### src/rtl/data_mem_responder.sv
// data_mem_responder
//   Slave end of the CPU data-memory request interface. Accepts one word
//   read or write request, holds it for LATENCY cycles, then returns a
//   one-cycle response carrying read data and an error flag.
//
// Parameters
//   DEPTH   : number of 32-bit words in the array (power of two, >= 4)
//   ADDR_W  : byte address width
//   LATENCY : cycles from acceptance to response (1..15)
//
// Ports
//   CLK        in   rising-edge clock
//   RST        in   asynchronous active-high reset
//   req_valid  in   request present, sampled only while idle
//   req_we     in   1 = write, 0 = read
//   req_addr   in   byte address
//   req_wdata  in   write data
//   busy       out  request in flight, new requests ignored
//   resp_valid out  one-cycle response strobe
//   resp_rdata out  read data, held until the next response
//   resp_err   out  misaligned or out-of-range access
module data_mem_responder #(
  parameter int DEPTH   = 64,
  parameter int ADDR_W  = 32,
  parameter int LATENCY = 2
) (
  input  logic              CLK,
  input  logic              RST,
  input  logic              req_valid,
  input  logic              req_we,
  input  logic [ADDR_W-1:0] req_addr,
  input  logic [31:0]       req_wdata,
  output logic              busy,
  output logic              resp_valid,
  output logic [31:0]       resp_rdata,
  output logic              resp_err
);

  localparam int         IDX_W    = $clog2(DEPTH);
  localparam logic [3:0] CNT_INIT = (LATENCY > 1) ? 4'(LATENCY - 2) : 4'd0;

  typedef enum logic [1:0] {IDLE, WAIT, RESP} state_t;

  state_t            r_state, w_next;
  logic [3:0]        r_cnt;
  logic [ADDR_W-1:0] r_addr;
  logic              r_we;
  logic [31:0]       r_wdata;
  logic [31:0]       r_rdata;
  logic              r_err;
  logic [31:0]       r_mem [DEPTH];

  logic              w_accept;
  logic              w_enter_resp;
  logic [ADDR_W-1:0] w_addr;
  logic              w_we;
  logic [31:0]       w_wdata;
  logic [IDX_W-1:0]  w_idx;
  logic              w_err;

  assign w_accept = (r_state == IDLE) && req_valid;

  // With LATENCY=1 the access happens on the acceptance edge itself, so the
  // operands come straight from the request pins rather than the latch.
  assign w_addr  = (r_state == IDLE) ? req_addr  : r_addr;
  assign w_we    = (r_state == IDLE) ? req_we    : r_we;
  assign w_wdata = (r_state == IDLE) ? req_wdata : r_wdata;
  assign w_idx   = w_addr[IDX_W+1:2];

  // Every address bit above the word index must be zero: no aliasing.
  assign w_err = (w_addr[1:0] != 2'b00) || ((w_addr >> (IDX_W + 2)) != '0);

  always_comb begin
    w_next       = r_state;
    w_enter_resp = 1'b0;
    case (r_state)
      IDLE: if (req_valid) begin
        if (LATENCY == 1) begin
          w_next       = RESP;
          w_enter_resp = 1'b1;
        end else begin
          w_next = WAIT;
        end
      end
      WAIT: if (r_cnt == 4'd0) begin
        w_next       = RESP;
        w_enter_resp = 1'b1;
      end
      RESP:    w_next = IDLE;
      default: w_next = IDLE;
    endcase
  end

  always_ff @(posedge CLK or posedge RST) begin
    if (RST) begin
      r_state <= IDLE;
      r_cnt   <= 4'd0;
      r_addr  <= '0;
      r_we    <= 1'b0;
      r_wdata <= 32'd0;
      r_rdata <= 32'd0;
      r_err   <= 1'b0;
    end else begin
      r_state <= w_next;
      if (w_accept) begin
        r_addr  <= req_addr;
        r_we    <= req_we;
        r_wdata <= req_wdata;
        r_cnt   <= CNT_INIT;
      end else if (r_state == WAIT && r_cnt != 4'd0) begin
        r_cnt <= r_cnt - 4'd1;
      end
      if (w_enter_resp) begin
        r_err   <= w_err;
        r_rdata <= (!w_err && !w_we) ? r_mem[w_idx] : 32'd0;
      end else if (r_state == RESP) begin
        r_err <= 1'b0;
      end
    end
  end

  // Storage is not reset. A write commits only on the edge entering RESP;
  // reset forces IDLE, so a request caught in WAIT never reaches the array.
  always_ff @(posedge CLK) begin
    if (w_enter_resp && w_we && !w_err)
      r_mem[w_idx] <= w_wdata;
  end

  assign busy       = (r_state != IDLE);
  assign resp_valid = (r_state == RESP);
  assign resp_rdata = r_rdata;
  assign resp_err   = r_err;

endmodule

### config.mk
export PLATFORM = ihp-sg13g2
export DESIGN_NAME = data_mem_responder
export DESIGN_NICKNAME = d
export VERILOG_FILES = /design/src/rtl/data_mem_responder.sv
export SDC_FILE = /design/constraint.sdc
export NUM_CORES = 2
export LEC_CHECK = 0
export BUFFER_PORTS_ARGS = -buffer_cell sg13g2_buf_2
export CORE_MARGIN = 20
export CORE_UTILIZATION = 62
export CTS_CLUSTER_SIZE = 7
export DETAILED_ROUTE_END_ITERATION = 6
export MAX_ROUTING_LAYER = Metal4
export PLACE_DENSITY = 0.82
export SYNTH_ARGS = -nofsm -noshare
export SYNTH_HDL_FRONTEND = slang
export SYNTH_SLANG_ARGS = --single-unit
### constraint.sdc
create_clock -name CLK -period 4.1 [get_ports CLK]
set_input_delay 1.23 -clock CLK [delete_from_list [all_inputs] [get_ports CLK]]
set_output_delay 1.23 -clock CLK [all_outputs]
set_load 0.05 [all_outputs]
---- After elaboration in Yosys (flattened, before gate mapping) ----
Memories as Yosys holds them, arrays and structs flattened.
Cells that the tools add are included.
word-level totals
  memory bits (writable) .................. 2048
  memories ................................ 1
  register bits ........................... 104
  word-level logic and storage cells ...... 45
  output and inout bits ................... 35
operators by class
  reductions and logical operators ........ 17
  muxes and demuxes ....................... 15
  $add $sub $neg .......................... 1
  equal/unequal tests ..................... 4
memories
  name   words  bits a word  read ports  clocked after Yosys merged registers in  wr ports  line  text
  r_mem  64     32           1           0                                        1         51    logic [31:0] r_mem [DEPTH];
operators by type and width
  cell                 number
  $mux 32              3
  $reduce_bool 32->1   1
  $mux 4               2
  $reduce_bool 2->1    4
  $mux 1               7
  $logic_and 1x1->1    5
  $logic_not 4->1      1
  $mux 2               2
  $ne 2x2->1 const B   2
  $pmux 2 s2           1
  $reduce_bool 4->1    1
  $sub 4x1->4 const B  1
  $eq 2x1->1 const B   1
  $eq 2x2->1 const B   1
  $logic_not 1->1      2
  $logic_not 2->1      1
  $reduce_and 2->1     1
  $logic_or 1x1->1     1

---- Logic depth before layout (Yosys ltp) ----
  depth in word-level cells ............... 8
  gate-level depth with buffers ........... 17
  depth with buffers taken out ............ 9

---- Least setup slack after synthesis ----
OpenSTA, ideal clock, no wires.
  path type ............................... input-to-reg
  start point ............................. input port req_addr[30]
  end point ............................... memory r_mem[32][1]
  slack ................................... 1.472 ns
  buffers on the path ..................... 5
  arrival ................................. 2.506 ns
  cell stages on the path ................. 13
  setup time .............................. 0.122 ns
  path through ............................ nor4_1 nand4_1 nand2_1 nand3_1 buf_4 nand2b_1 buf_4 nor3_2 buf_8 and2_1 buf_8 buf_16 mux2_1
on the way
  cells in the longest elaborated chain, start to end .. 7
ends and longest elaborated chain
  what                          line  text
  from (decl)                   31    input logic [ADDR_W-1:0] req_addr,
  $mux 32                       65    assign w_addr = (r_state == IDLE) ? req_addr : r_addr;
  $reduce_bool 32->1            71    assign w_err = (w_addr[1:0] != 2'b00) || ((w_addr >> (IDX_W + 2)) != '0);
  $logic_or 1x1->1              71
  $logic_not 1->1               125   if (w_enter_resp && w_we && !w_err)
  $logic_and 1x1->1             125
  $mux 1                        125
  $mux 1 (implied by the code)  126   r_mem[w_idx] <= w_wdata;
  to (decl)                     51
Every way passes these cells.

---- Worst setup path after layout ----
  start point ............................. register r_addr[4]
  end point ............................... register r_rdata[8] (netlist: resp_rdata[8])
on the way
  cells in the longest elaborated chain, start to end .. 3
ends and longest elaborated chain
  what                    line  text
  from (decl)             46    logic [ADDR_W-1:0] r_addr;
  from (signal assigned)  106   r_addr <= req_addr;
  $mux 32                 65
  $mem_v2 64x32           n/a
  $mux 32                 115   r_rdata <= (!w_err && !w_we) ? r_mem[w_idx] : 32'd0;
  to (signal assigned)    115
  to (decl)               49    logic [31:0] r_rdata;
Every way passes these cells.
A chain may end at the register's enable or synchronous reset.

==> summary.md <==
| Metric | Value |
|---|---|
| Capture endpoint of the worst hold path | resp_rdata[14]$_DFFE_PP0P_ |
| Top Ports | around 100 |
| Weighted congestion at the end of routability-driven global placement | a little over 0.7 |
| Post-synthesis instance area | approximately 190000 µm² |
| Most frequent cells in the layout | 2291 x sg13g2_mux2_1, 2152 x sg13g2_dfrbpq_1, 2048 x sg13g2_tiehi, 1011 x sg13g2_buf_1, 918 x sg13g2_o21ai_1 |
| Number of setup violations in the final report | 0 |
| Max VDD drop | roughly 11 mV |
| Number of max-cap violations | 0 |
| # rows | 146 |
| Synth cell types | 36 |
| Total overflow reported by the global router | 0 |
| Leakage power total | just over 7000 nW |
| CP max stage delay | approximately 1.0 ns |
| Unrepaired setup endpoints after global routing | false |
| Most common library cell in the layout ignoring fill and taps | sg13g2_mux2_1 |
| Portion of synthesized cell area occupied by the leading cell type | ~55% |
| Maximum fanout encountered on the critical timing path | 8 |
| Post-synthesis instance total | about 8.4k |
| Clock Skew | about 0.016 ns |
| Global-route total usage across every layer | between 20% and 30% |
| Deepest level of the CTS H-tree | 6 |
| Flip-flop cell with the highest count after synthesis | sg13g2_dfrbpq_1 |
| Req. time, crit path | roughly 4.4 ns |
| Number of detailed-route iterations in the first pass | 7 |
| Clock transition at the registers of the reported paths | about 0.020 ns |
| Metal3 wirelength from detailed routing | ~260000 µm |
| Number of synthesis warnings | 1 |
| Share of synthesized area occupied by flip-flops and latches | between 50% and 60% |
| Via count of the first global-routing pass | 81.7k |
| Storage cell area | around 110000 µm² |
| Start-to-end type of the worst setup path | flip-flop to flip-flop |
| Slew of the pin with the lowest slew margin | about 1.3 ns |
| Slowest-stage cell, CP | sg13g2_nor2_1 |
| Final-report max-slew violation count | 0 |
| Fill cell instance count of the final layout | between 10k and 15k |
| Cells on worst reg2reg path | 13 |
| Highest attainable clock frequency | 251 MHz |
| Outcome | finished with violations |
| Number of antenna-violating nets in the routed design | 0 |
| Well Taps | 0 |
| Startpoint types | flip-flop |
| Non-filler instance count after layout | 11.3k |
| Fraction of layout instances using a drive strength above 1 | roughly 8.4% |
| Worst Min Path Start | resp_rdata[14]$_DFFE_PP0P_ |
| Minimum clock period after layout | between 3 and 4 ns |
| Metal2 Wirelength | ~240000 µm |
| Area grow syn2layout | 15.1% |
| Buffer cell driving the clock tree root | sg13g2_buf_16 |
| Number of CTS-inserted buffers | 389 |
| Average vias per placed instance | roughly 7.6 |
| Routed wire length per instance | between 40 and 50 µm |
| Area taken by multi-input logic gates | 70100 µm² |
| Core region area | between 300000 and 400000 µm² |
| Mean Syn Cell Area | ~23 µm² |
| Pins over their fanout limit | 1 |
| Initial Util | a little over three fifths |
| Critical Path End Type | flip-flop |
| Largest area contributor in the synthesized netlist | sg13g2_dfrbpq_1 |
| DR iter-0 viols | ~11k |
| Synth top area cells | sg13g2_dfrbpq_1 55%, sg13g2_mux2_1 22%, sg13g2_o21ai_1 4.3% |
| # resized after CTS | 0 |
| Sum of routed wire length over all layers | around 560000 µm |
| IO Port Bufs | between 100 and 150 |
| Worst hold-check path type | flip-flop to flip-flop |
| Total power consumption of the routed design | approximately 0.061 W |
| Number of remaining DRC errors | 0 |
| Cell total after placement | around 11k |
| Cell depth of the worst hold path | 2 |
| Number of hold-repair buffers added at the cts stage | 0 |
| Failing checks | max-fanout violations |
| Fin crit share | a little over nine tenths |
| Estimated wirelength of the detail-placed design | a little over 400000 µm |
| Number of clock sinks seen by CTS | between 2k and 2.5k |
| Setup Fix Bufs, Post-CTS | 0 |
| CP Data Arrival Time | around 4.3 ns |
| Vertical die dimension | ~600 µm |
| TritonCTS clock tree | built |
| Buffer levels on the longest clock path | 4 |
| Worst slew margin relative to its limit | 49.0% |
| Largest net degree at the start of global routing | 17 |
| Metal4 wire len | about 64000 µm |
| Latest clock arrival within the worst-skew pair | around 0.46 ns |
| Reg2reg start | r_addr[4]$_DFFE_PP0P_ |
| Initial antenna violation count | 3 |
| Die width | roughly 600 µm |
| Hold Fails Final Rpt | 0 |
| Global-route wire length before repair | between 700000 and 800000 µm |
| Series of cell instances along the critical path | o21ai_1 > buf_1 > nor2_1 > buf_2 > buf_2 > buf_2 > buf_1 > o21ai_1 > and4_1 > a21oi_1 > nor4_1 > and4_1 > o21ai_1 |
| Routed via count | 86.6k |
| Cell Pwr Density | between 200 and 300 nW/µm² |
| Number of synthesized register bits | around 2.2k |
| Reg-to-reg critical path endpoint | resp_rdata[8]$_DFFE_PP0P_ |
| Net count, final | between 10k and 15k |
| Worst setup slack for register-to-register paths | 0.11 ns |
| Area enclosed by the die boundary | 358000 µm² |
## layout make-up
cell class	count	area share [%]
Clock buffer	401	8.18
Timing Repair Buffer	1508	5.94
Tie cell	2048	6.69
Antenna cell	1	0.00245
Multi-Input combinational cell	5162	31.6
Sequential cell	2152	47.4
Inverter	72	0.182
Clock inverter	1	0.00490
## state kept, by name (all words and copies together), names as in the netlist
register    cells
r_mem        2048
r_addr         32
resp_err        1
r_wdata        32
r_cnt           4
resp_rdata     32
r_state         2
r_we            1
## cells in the mapped netlist (85+ instances only)
cell type	instances
sg13g2_nand4_1	276
sg13g2_nand2_1	266
sg13g2_a21oi_1	85
sg13g2_a22oi_1	624
sg13g2_o21ai_1	918
sg13g2_buf_1	94
sg13g2_dfrbpq_1	2152
sg13g2_and2_1	117
sg13g2_buf_4	244
sg13g2_and4_1	111
sg13g2_buf_8	206
sg13g2_mux2_1	2291
sg13g2_buf_2	381
sg13g2_buf_16	101
## power breakdown
part | internal (W) | switching, W
logic | 0.00203 | 0.00840
registers | 0.0289 | 0.000144
clock network | 0.0142 | 0.00696
total | 0.0452 | 0.0155
## stage by stage
step           hold WS (ns)  TNS [ns]  cell area [µm²]  util [%]  setup WS (ns)
2_1_floorplan         0.298         0           208000         -          0.874
3_3_place_gp          0.279   -0.0835           204000      66.3        -0.0835
3_5_place_dp          0.284   -0.0799           204000      66.3        -0.0799
4_1_cts               0.299         0           222000      72.2          0.483
5_1_grt               0.313         0           222000      72.2          0.232
6_report              0.306         0           222000      72.2          0.110
## worst max-delay path: cells and delay by family, from the launching register on
kind | cells | cell delay, ns
AND/OR/NAND/NOR | 4 | 1.38
flip-flops | 1 | 0.34
buffers and inverters | 5 | 1.38
AO/OA/AOI/OAI | 4 | 0.74
## worst max path at each step
stage | from | endpoint | slack [ns] | cells after the start
3_3_place_gp | req_addr[3] | resp_rdata[26]$_DFFE_PP0P_ | -0.08 | 14
3_5_place_dp | req_addr[3] | resp_rdata[26]$_DFFE_PP0P_ | -0.08 | 14
4_1_cts | r_addr[4]$_DFFE_PP0P_ | resp_rdata[8]$_DFFE_PP0P_ | 0.48 | 13
5_1_grt | r_state[1]$_DFFE_PP0P_ | r_mem[48][26]$_DFFE_PP_ | 0.23 | 11
2_1_floorplan | RST | r_addr[0]$_DFFE_PP0P_ | 0.87 | 1
6_report | r_addr[4]$_DFFE_PP0P_ | resp_rdata[8]$_DFFE_PP0P_ | 0.11 | 13
## per-layer routing
metal   part of all wire, %  GRT usage (%)  up-vias
Metal5                    0              -        -
Metal4                   11           1.59        0
Metal3                   46           32.5     7709
Metal2                   42           44.6    42500
Metal1                    -              -    36300
## cells by family (layout without fill, tap and decap cells)
kind of cell / Yosys count / count (layout) / share of synthesized area (%)
DFF: 2152 / 2152 / 54.6
muxes: 2292 / 2292 / 21.5
buffers and inverters: 1098 / 1982 / 9.08
AOI/OAI and AO/OA: 1736 / 1736 / 9.00
and+or+nand+nor: 1134 / 1134 / 5.78
other: 1 / 2049 / 0.00376
(Power assumes the default switching activity.)
